## src/rtl/tblink_rpc_pktarb.sv

```systemverilog
// tblink_rpc_pktarb: packet-level round-robin arbiter sharing one byte stream among N_PORTS requesters
module tblink_rpc_pktarb #(
  parameter int N_PORTS = 4,
  parameter int CNT_W = 16
) (
  input  logic                   uclock,
  input  logic                   reset,
  input  logic [8*N_PORTS-1:0]   i_dat,
  input  logic [N_PORTS-1:0]     i_valid,
  output logic [N_PORTS-1:0]     i_ready,
  input  logic [N_PORTS-1:0]     en_mask,
  output logic [7:0]             o_dat,
  output logic                   o_valid,
  input  logic                   o_ready,
  output logic                   o_last,
  output logic [N_PORTS-1:0]     grant,
  output logic                   busy,
  output logic [CNT_W-1:0]       pkt_count
);
  localparam int IW = $clog2(N_PORTS);
  typedef enum logic [1:0] {IDLE, HDR, LEN, PAY} state_t;
  state_t state, state_n;
  logic [IW-1:0] last_grant, lg_n, sel, cand;
  logic [N_PORTS-1:0] grant_n, elig;
  logic [7:0] rem, rem_n;
  logic [CNT_W-1:0] cnt_n;
  logic found, xfer, last_cond, done;
  assign elig = i_valid & en_mask;
  assign busy = state != IDLE;
  assign o_dat = busy ? i_dat[8*last_grant +: 8] : 8'h00;
  assign o_valid = busy & i_valid[last_grant];
  assign i_ready = grant & {N_PORTS{o_ready}};
  assign xfer = o_valid & o_ready;
  assign last_cond = (state == LEN && o_dat == 8'h00) || (state == PAY && rem == 8'd1);
  assign o_last = o_valid & last_cond;
  assign done = o_last & o_ready;
  // Scanning downward lets the nearest port after last_grant overwrite farther ones.
  always_comb begin
    found = 1'b0;
    sel = last_grant;
    cand = '0;
    for (int i = N_PORTS; i >= 1; i--) begin
      cand = IW'((int'(last_grant) + i) % N_PORTS);
      if (elig[cand]) begin
        found = 1'b1;
        sel = cand;
      end
    end
  end
  always_comb begin
    state_n = state;
    grant_n = grant;
    lg_n = last_grant;
    rem_n = rem;
    cnt_n = pkt_count;
    case (state)
      IDLE: if (found) begin
        state_n = HDR;
        grant_n = N_PORTS'(1) << sel;
        lg_n = sel;
      end
      HDR: if (xfer) state_n = LEN;
      LEN: if (xfer) begin
        rem_n = o_dat;
        state_n = PAY;
      end
      PAY: if (xfer) rem_n = rem - 8'd1;
      default: state_n = IDLE;
    endcase
    if (done) begin
      state_n = IDLE;
      grant_n = '0;
      cnt_n = pkt_count + 1'b1;
    end
  end
  always_ff @(posedge uclock) begin
    if (!reset) begin
      state <= IDLE;
      grant <= '0;
      last_grant <= IW'(N_PORTS - 1);
      rem <= '0;
      pkt_count <= '0;
    end else begin
      state <= state_n;
      grant <= grant_n;
      last_grant <= lg_n;
      rem <= rem_n;
      pkt_count <= cnt_n;
    end
  end
endmodule
```

## config.mk

```make
export PLATFORM = ihp-sg13g2
export DESIGN_NAME = tblink_rpc_pktarb
export DESIGN_NICKNAME = d
export VERILOG_FILES = /design/src/rtl/tblink_rpc_pktarb.sv
export SDC_FILE = /design/constraint.sdc
export NUM_CORES = 1
export LEC_CHECK = 0
export BUFFER_PORTS_ARGS = -buffer_cell sg13g2_buf_4
export CELL_PAD_IN_SITES_DETAIL_PLACEMENT = 1
export CELL_PAD_IN_SITES_GLOBAL_PLACEMENT = 2
export CORE_ASPECT_RATIO = 0.5
export CORE_MARGIN = 17
export CORE_UTILIZATION = 33
export DETAILED_ROUTE_END_ITERATION = 7
export GPL_TIMING_DRIVEN = 1
export PLACE_DENSITY_LB_ADDON = 0.1
export SYNTH_ARGS = -nofsm -noshare
export SYNTH_HDL_FRONTEND = slang
export SYNTH_SLANG_ARGS = --single-unit
```

## constraint.sdc

```tcl
create_clock -name uclock -period 2.5 [get_ports uclock]
set_clock_uncertainty 0.1 [all_clocks]
set_input_delay 0.625 -clock uclock [delete_from_list [all_inputs] [get_ports uclock]]
set_output_delay 0.625 -clock uclock [all_outputs]
set_load 0.05 [all_outputs]
```

==> run summary, run 1 <==
Status: completed
Mean Syn Cell Area: 15.02 um^2
RSZ-0062 raised after global routing: false
Reg-to-reg slack, setup: 0.46 ns
Gp weighted congestion: 0.5994
Sequential share of the synthesized area: 37.68%
PortBufs: 77
Vias per cell: 5.609
HP Class: flop to flop
Max Cap Violations: 0
Synth warn: 1
Largest net degree at the start of global routing: 9
Vias in the first global route: 2,542
Nets: 444
Max Slew Vio Count: 0
Drt pass-1 iters: 4
Die Height: 113.4 um
DRC: 0
Least-Margin Pin Slew: 0.3452 ns
CTS tree: built
Clock power frac: 26.5%
Period utilization: 90.50%
PwrDens: 272.8 mW/mm^2
Well Taps: 0
Worst path required time: 1.77 ns
Resize count post-CTS: 0
Crit path max fanout: 2
Internal: 1159 uW
Final hold vios: 0
Critical Path Source: i_dat[26]
Mapped Cells: 277
R2r endpoint: pkt_count[8]
Worst IR Drop VDD: 0.003320 V
Setup Crit Path Kind: input pin to output port
Io pins: 78
Critical Path Sink: o_last
Clock root cell: buf_8
Post-route ant nets: 0
Proportion of layout cells with a drive suffix above 1: 24.31%
CP Launch Type: input pin
Most frequent cells in the layout: buf_4, dfrbpq_1, tiehi
Max-slew headroom: 86.23%
Data arrival time of the worst path: 1.54 ns
First-pass GRT wire length: 16.74 mm
Worst skew pair latency: 0.17 ns
Netlist Area Pre-Place: 0.004160 mm^2
R2R Path Start: last_grant[1]
Vias post-DR: 2,238
Element type at the critical path end: output port
Initial core utilization: 34.74%
Die area: 0.02186 mm^2
Final HPWL DP: 8.721 mm
Max-fanout violation count: 0
Antenna fix cells: 0
Period minus WS final: 2.263 ns
H-tree Lvls: 3
FF+latch count, synth: 32
Drt initial violations: 106
Final Util: 47.53%
Net switching power: 393.6 uW
Clock slew at reported path FFs: 0.03 ns
Core ar.: 0.01198 mm^2
GR Util All Layers: 6.786%
Synth-to-Final Area Change: 36.81%
DRT Metal2 WL: 5.009 mm
Post-CTS Setup Bufs: 0
Total grt overflow: 0
Reg power frac: 47.7%
Commonest non-fill, non-tap cell in the layout: buf_4
Yosys cell types: 35
DIE WIDTH: 192.8 um
Clock Tree Buf Depth: 2
Routed WL: 10.49 mm
# rows: 20
Leakage: 0.3912 uW
Top achievable clock speed: 0.4420 GHz
Initial antenna violation count: 0
Part of the power in combinational logic: 25.8%
Worst r2r path cells: 10
# fillers: 850
Wire length on Metal3: 5.408 mm
TritonCTS Buffers: 9
Sw frac: 25.35%
Endpoints failing setup: 0
Clock sinks: 32
Cts-stage hold buffer count: 0
Setup TNS: 0 ns
Routed length per instance: 26.29 um
WL Metal4: 70 um
[power by group through the flow]
stage / combinational (uW) / sequential (uW) / clock (uW)
final: 401 / 740 / 412
after global routing: 436 / 743 / 444
after CTS: 405 / 740 / 422
after detailed placement: 403 / 746 / 0
after global placement: 399 / 746 / 0
after floorplan: 271 / 744 / 0
[how the worst min path moves through the flow]
stage / startpoint / to / cells past startpoint
final: grant[2] / grant[2] / 2
after floorplan: rem[3] / rem[3] / 2
after detailed placement: grant[2] / grant[2] / 2
after global routing: grant[2] / grant[2] / 2
after global placement: grant[3] / grant[3] / 2
after CTS: grant[2] / grant[2] / 2
[critical path, stage by stage]
cell and delay (ns):
buf_4 0.06, mux4_1 0.21, or3_1 0.17, nor4_2 0.19, nor2_2 0.08, nor2b_1 0.07
buf_4 0.14
[logic make-up (layout without fill, tap and decap cells)]
| kind of cell | after synthesis | after routing | synth area share, % |
|---|---|---|---|
| xor gates and xnor gates | 3 | 3 | 1.047 |
| and+or+nand+nor | 135 | 135 | 30.40 |
| buffers and inverters | 27 | 118 | 5.713 |
| muxes | 20 | 20 | 11.60 |
| other | 1 | 32 | 0.1745 |
| AOI/OAI and AO/OA | 59 | 59 | 13.38 |
| DFF | 32 | 32 | 37.68 |
[per-stage QoR]
step | cell area, um^2 | power [uW] | setup slack, ns | std cells | hold WS (ns)
2_1_floorplan | 4385 | 1014 | 0.03185 | 308 | 0.2087
3_3_place_gp | 5479 | 1145 | 0.2262 | 390 | 0.2010
3_5_place_dp | 5479 | 1149 | 0.2295 | 390 | 0.2073
4_1_cts | 5692 | 1567 | 0.2245 | 399 | 0.2144
5_1_grt | 5692 | 1623 | 0.08380 | 399 | 0.2402
6_report | 5692 | 1553 | 0.2374 | 399 | 0.2098
[routing by layer]
| metal | up-vias | share of wire (%) | global-route usage [%] |
|---|---|---|---|
| Metal5 | - | 0 | 0 |
| Metal4 | 0 | 0.67 | 0 |
| Metal3 | 15 | 52 | 12.58 |
| Metal2 | 993 | 48 | 14.78 |
| Metal1 | 1230 | - | - |
[Yosys cell counts (all sizes together)]
cell type | number | area [um^2]
a21o | 2 | 25.40
mux2 | 14 | 254.0
or3 | 9 | 114.3
tiehi | 1 | 7.258
dfrbpq | 32 | 1568
and2 | 20 | 181.4
nor2 | 28 | 217.7
and4 | 1 | 14.52
a21oi | 24 | 217.7
nor4 | 6 | 87.09
buf | 14 | 161.5
nand2 | 23 | 170.6
nand2b | 4 | 36.29
a221oi | 1 | 14.52
nor2b | 1 | 9.072
and3 | 3 | 38.10
a22oi | 5 | 54.24
inv | 13 | 76.20
nand4 | 6 | 65.32
nor3 | 16 | 159.7
or4 | 1 | 14.52
o21ai | 27 | 244.9
mux4 | 6 | 228.6
or2 | 4 | 38.10
xnor2 | 3 | 43.55
nand3 | 13 | 117.9
[area by class of cell]
type,instances,area (um^2),area share [%]
multi-input combinational,217,2348,41.25
sequential,32,1568,27.54
timing repair buffer,96,1256,22.06
tie,32,232.2,4.080
clock buffer,9,212.3,3.730
inverter,13,76.20,1.339
[state kept, by name (all words and copies together), names as in the netlist]
signal and flops:
rem 8, state 2, last_grant 2, grant 4
pkt_count 16
(Power assumes the default switching activity.)
==> run 2, diff against run 1 <==
Settings changed: REMOVE_ABC_BUFFERS set to 1.
==> run 2 against run 1 <==
Sequential cell count unchanged. Register-to-register slack worse by 0.02 ns. Wire length is 1.0% higher. Count of clock-buffer cells in the layout unchanged. Worst setup slack lost 0.0038 ns. Clock power down 2%. Worst hold slack gained 0.0080 ns. Global-route usage rose by 0.087 points. Largest cell class unchanged. Sequential power about the same.
==> run summary, run 2 (synthesized netlist as in run 1, its figures left out) <==
Status: completed
Post-route ant nets: 0 (unchanged)
Reg-to-reg slack, setup: 0.44 ns (-0.02 ns)
Period utilization: 90.65% (+0.15 points)
Synth-to-Final Area Change: 36.68% (about the same)
HP Start: grant[1]
Core ar.: 0.01198 mm^2 (unchanged)
Top achievable clock speed: 0.4412 GHz (-0.17%)
Final hold vios: 0 (unchanged)
Die area: 0.02186 mm^2 (unchanged)
Routed length per instance: 26.62 um (+1.3%)
Setup Crit Path Kind: flop to output port
Max Cap Violations: 0 (unchanged)
Top flop regs: pkt_count (16), rem (8), grant (4)
Max-slew headroom: 87.45% (+1.2 points)
Commonest non-fill, non-tap cell in the layout: buf_4
Vias post-DR: 2,291 (+2.4%)
Max Slew Vio Count: 0 (unchanged)
Crit path max fanout: 8 (+6)
Die Height: 113.4 um (unchanged)
DIE WIDTH: 192.8 um (unchanged)
DRT Metal2 WL: 5.173 mm (+3.3%)
Drt initial violations: 134 (+26%)
CP Launch Type: flop
Vias in the first global route: 2,509 (-1.3%)
Most frequent cells in the layout: buf_4, dfrbpq_1, tiehi
Io pins: 78 (unchanged)
PwrDens: 271.9 mW/mm^2 (-0.35%)
Largest net degree at the start of global routing: 9 (unchanged)
Leakage: 0.3927 uW (+0.39%)
DRC: 0 (unchanged)
Data arrival time of the worst path: 1.54 ns (about the same)
Endpoints failing setup: 0 (unchanged)
Drt pass-1 iters: 4 (unchanged)
First-pass GRT wire length: 16.86 mm (+0.73%)
CTS tree: built
Max-fanout violation count: 0 (unchanged)
Well Taps: 0 (unchanged)
Wire length on Metal3: 5.273 mm (-2.5%)
WHS Path Cells: 2 (unchanged)
Gp weighted congestion: 0.6227 (+3.9%)
Clock root cell: buf_8
Post-CTS Setup Bufs: 0 (unchanged)
# rows: 20 (unchanged)
Initial core utilization: 34.74% (unchanged)
WL Metal4: 149 um (+110%)
Worst Slack Setup Final: 0.2337 ns (-0.003755 ns)
Total grt overflow: 0 (unchanged)
Largest register FFs: 16 (unchanged)
Worst r2r path cells: 11 (+1)
R2r endpoint: pkt_count[8]
Worst path required time: 1.77 ns (about the same)
Setup TNS: 0 ns (unchanged)
Worst IR Drop VDD: 0.005966 V (+80%)
Antenna fix cells: 0 (unchanged)
Final HPWL DP: 8.877 mm (+1.8%)
Final Util: 47.48% (about the same)
WHS Endpoint: grant[1]
Cts-stage hold buffer count: 0 (unchanged)
Clock sinks: 32 (unchanged)
Resize count post-CTS: 0 (unchanged)
R2R Path Start: last_grant[1]
Proportion of layout cells with a drive suffix above 1: 24.62% (+0.31 points)
Worst skew pair latency: 0.17 ns (about the same)
GR Util All Layers: 6.873% (+0.087 points)
Routed WL: 10.60 mm (+1.0%)
Nets: 443 (-0.23%)
Dpl ws: 0.1960 ns (-0.03349 ns)
Vias per cell: 5.756 (+2.6%)
HP Class: flop to flop
RSZ-0062 raised after global routing: false
Largest Register: pkt_count
Clock Tree Buf Depth: 2 (unchanged)
H-tree Lvls: 3 (unchanged)
Initial antenna violation count: 0 (unchanged)
Element type at the critical path end: output port
PortBufs: 77 (unchanged)
Clock slew at reported path FFs: 0.02 ns (about the same)
TritonCTS Buffers: 9 (unchanged)
Period minus WS final: 2.266 ns (+0.003755 ns)
Least-Margin Pin Slew: 0.3146 ns (-0.03061 ns)
run 2: layout make-up:
| class | instances | area [um^2] |
|---|---|---|
| clock buffer | 9 | 212.3 |
| timing repair buffer | 95 | 1250 |
| fill | 852 | 6289 |
| multi-input combinational | 217 | 2348 |
| sequential | 32 | 1568 |
| inverter | 13 | 76.20 |
| tie | 32 | 232.2 |
run 2: worst max-delay path by stage:
| stage | start | endpoint | slack, ns | cells past startpoint |
|---|---|---|---|---|
| final | last_grant[1] | o_last | 0.23 | 9 |
| after floorplan | i_dat[26] | o_last | 0.06 | 5 |
| after global placement | i_dat[26] | o_last | 0.26 | 7 |
| after detailed placement | i_dat[24] | o_last | 0.20 | 8 |
| after CTS | last_grant[1] | o_last | 0.19 | 9 |
| after global routing | last_grant[1] | o_last | 0.06 | 9 |
run 2: routing by layer:
layer   global-route usage, %  up-vias  part of all wire (%)
Metal5                      0        -                     0
Metal4                      0        0                   1.4
Metal3                  12.31       33                    50
Metal2                  15.54     1027                    49
Metal1                      -     1231                     -
run 2: power by group:
group	switching (uW)	internal, uW
combinational	225	177
clock	141	263
sequential	20.6	719
total	387	1160
run 2: per-stage QoR:
step / power, uW / std cells / hold WS [ns] / cell area, um^2
2_1_floorplan: 991.9 / 294 / 0.2087 / 4224
3_3_place_gp: 1144 / 389 / 0.2021 / 5474
3_5_place_dp: 1151 / 389 / 0.2143 / 5474
4_1_cts: 1558 / 398 / 0.2211 / 5686
5_1_grt: 1618 / 398 / 0.2375 / 5686
6_report: 1546 / 398 / 0.2178 / 5686
run 2: critical path: stages (launching register included):
cell,delay [ns]
dfrbpq_1,0.28
buf_1,0.17
buf_1,0.14
nor3_1,0.12
a21o_1,0.11
o21ai_1,0.08
nor4_2,0.19
nor2_2,0.08
nor2b_1,0.07
buf_4,0.14
==> run 3, diff against run 2 <==
Settings changed: CORE_ASPECT_RATIO 0.5 to not set.
==> run 3 against run 2 <==
Worst hold slack improved by 0.0052 ns. Maximum frequency down 2.1%. Clock power fell by 36%. Utilization down 1.8 points. Sequential share of layout area rose by 0.43 points. Register-to-register slack hardly changed. Via count fell by 2.5%. Wire length decreased by 3.3%. Worst setup slack lost 0.049 ns. Cell count is 0.25% lower. First-iteration DRC count shrank 29%.
==> run summary, run 3 (synthesized netlist as in run 1, its figures left out) <==
Setup TNS: 0 ns (unchanged)
Post-placement cell count: 388 (-0.26%)
Die area: 0.02140 mm^2 (-2.1%)
Reg-to-reg slack, setup: 0.43 ns (about the same)
Clock sinks: 32 (unchanged)
Vias in the first global route: 2,497 (-0.48%)
Total grt overflow: 0 (unchanged)
WHS Endpoint: grant[0]
Worst path required time: 1.77 ns (about the same)
Io pins: 78 (unchanged)
CP cell instances: buf_4 -> mux4_1 -> or3_1 -> nor4_2 -> nor2_2 -> nor2b_1 -> buf_4
HP Start: grant[0]
TritonCTS Buffers: 9 (unchanged)
Proportion of layout cells with a drive suffix above 1: 24.94% (+0.31 points)
Max-fanout violation count: 0 (unchanged)
Top flop regs: pkt_count (16), rem (8), grant (4)
R2R Path Start: last_grant[1]
Period minus WS final: 2.315 ns (+0.04902 ns)
PortBufs: 77 (unchanged)
Routing usage on Metal4: 0.1507% (+0.15 points)
Crit path max fanout: 4 (-4)
HP Class: flop to flop
WP buf/inv: 2 (-1)
Initial antenna violation count: 0 (unchanged)
CP peak stage delay: 0.20 ns (-0.08 ns)
Max Slew Vio Count: 0 (unchanged)
Clock Tree Buf Depth: 2 (unchanged)
Drt pass-1 iters: 4 (unchanged)
Most frequent cells in the layout: buf_4, dfrbpq_1, tiehi
Final hold vios: 0 (unchanged)
Antenna fix cells: 0 (unchanged)
Worst r2r path cells: 10 (-1)
Synth-to-Final Area Change: 34.58%
Vias per cell: 5.627 (-2.2%)
Largest net degree at the start of global routing: 9 (unchanged)
Drt initial violations: 95 (-29%)
H-tree Lvls: 3 (unchanged)
Post-route ant nets: 0 (unchanged)
Metal3 usage: 9.587% (-2.7 points)
WHS Path Cells: 2 (unchanged)
Vias post-DR: 2,234 (-2.5%)
Endpoints failing setup: 0 (unchanged)
Commonest non-fill, non-tap cell in the layout: buf_4
Clock root cell: buf_4
DIE WIDTH: 146.3 um (-24%)
GR Util All Layers: 6.953% (+0.080 points)
Worst IR Drop VDD: 0.003767 V (-37%)
Initial core utilization: 33.94% (-0.81 points)
RSZ-0062 raised after global routing: false
Setup Crit Path Kind: input pin to output port
First-pass GRT wire length: 16.78 mm (-0.51%)
Leakage: 0.4108 uW (+4.6%)
DRT Metal2 WL: 6.253 mm (+21%)
PwrDens: 249.0 mW/mm^2 (-8.4%)
CTS tree: built
Largest register FFs: 16 (unchanged)
# fillers: 886 (+4.0%)
Die Height: 146.3 um (+29%)
Sequential cell area: 0.001568 mm^2 (unchanged)
Final Util: 45.67% (-1.8 points)
Element type at the critical path end: output port
Max-slew headroom: 86.37% (-1.1 points)
Critical Path Source: i_dat[26]
Data arrival time of the worst path: 1.59 ns (+0.05 ns)
Max Cap Violations: 0 (unchanged)
Worst path slowest cell: mux4_1
Least-Margin Pin Slew: 0.3417 ns (+0.02706 ns)
Well Taps: 0 (unchanged)
Status: completed
Final HPWL DP: 8.581 mm (-3.3%)
GR peak layer: Metal2
Gp weighted congestion: 0.5156 (-17%)
Worst skew pair latency: 0.23 ns (+0.06 ns)
Largest Register: pkt_count
Multi-input gate area: 0.002348 mm^2 (unchanged)
R2r endpoint: pkt_count[9]
Routed length per instance: 25.81 um (-3.0%)
Routed WL: 10.25 mm (-3.3%)
Wire length on Metal3: 3.810 mm (-28%)
Hold WS: 0.2230 ns (+0.005216 ns)
Metal2 GRT Util: 19.31% (+3.8 points)
Top Family by Delay on Critical Path: simple AND/OR/NAND/NOR gates
# rows: 29 (+45%)
Period utilization: 92.61% (+2.0 points)
Clock slew at reported path FFs: 0.04 ns (+0.02 ns)
Non-filler cells, final: 397 (-0.25%)
DRC: 0 (unchanged)
Crit-path most repeated cell: buf_4
Top achievable clock speed: 0.4319 GHz (-2.1%)
WL Metal4: 184 um (+23%)
Core ar.: 0.01226 mm^2 (+2.4%)
Cts-stage hold buffer count: 0 (unchanged)
Nets: 442 (-0.23%)
CP Launch Type: input pin
## run 3: routing by layer
metal   vias to the layer above  share of wire (%)
Metal2                      981                 61
Metal4                        0                1.8
Metal3                       28                 37
Metal1                     1225                  -
Metal5                        -                  0
## run 3: tightest hold or removal path: stages (launching register included)
cell and delay (ns):
dfrbpq_1 0.19, a21oi_1 0.07, nor2_1 0.03
## run 3: area by class of cell
type,instances,area share (%)
Clock buffer,9,2.333
Inverter,13,1.361
Multi-Input combinational cell,217,41.93
Sequential cell,32,28.00
Tie cell,32,4.148
Timing Repair Buffer,94,22.23
## run 3: what timing repair did
action | CTS | global route
resized for setup | 0 | 2
setup endpoints to repair | 0 | 1
setup buffers | 0 | 0
## run 3: stage by stage
step	worst slack (ns)	instance area, um^2	total power, uW
floorplan	0.06179	4224	991.9
global placement	0.1867	5465	1143
detailed placement	0.1474	5465	1146
CTS	0.1025	5596	1411
global route	0.01531	5599	1467
finish	0.1847	5599	1394
## run 3: worst max path at each step
stage	end	slack, ns	depth (start not counted)
after floorplan	o_last	0.06	5
after detailed placement	pkt_count[9]	0.15	9
after global routing	o_last	0.02	9
after global placement	o_last	0.19	7
after CTS	o_last	0.10	9
final	o_last	0.18	7
## run 3: report_power, final
group	internal [uW]	switching, uW	total [uW]
sequential	716	17.1	734
clock	131	129	261
combinational	178	223	400
total	1030	368	1390
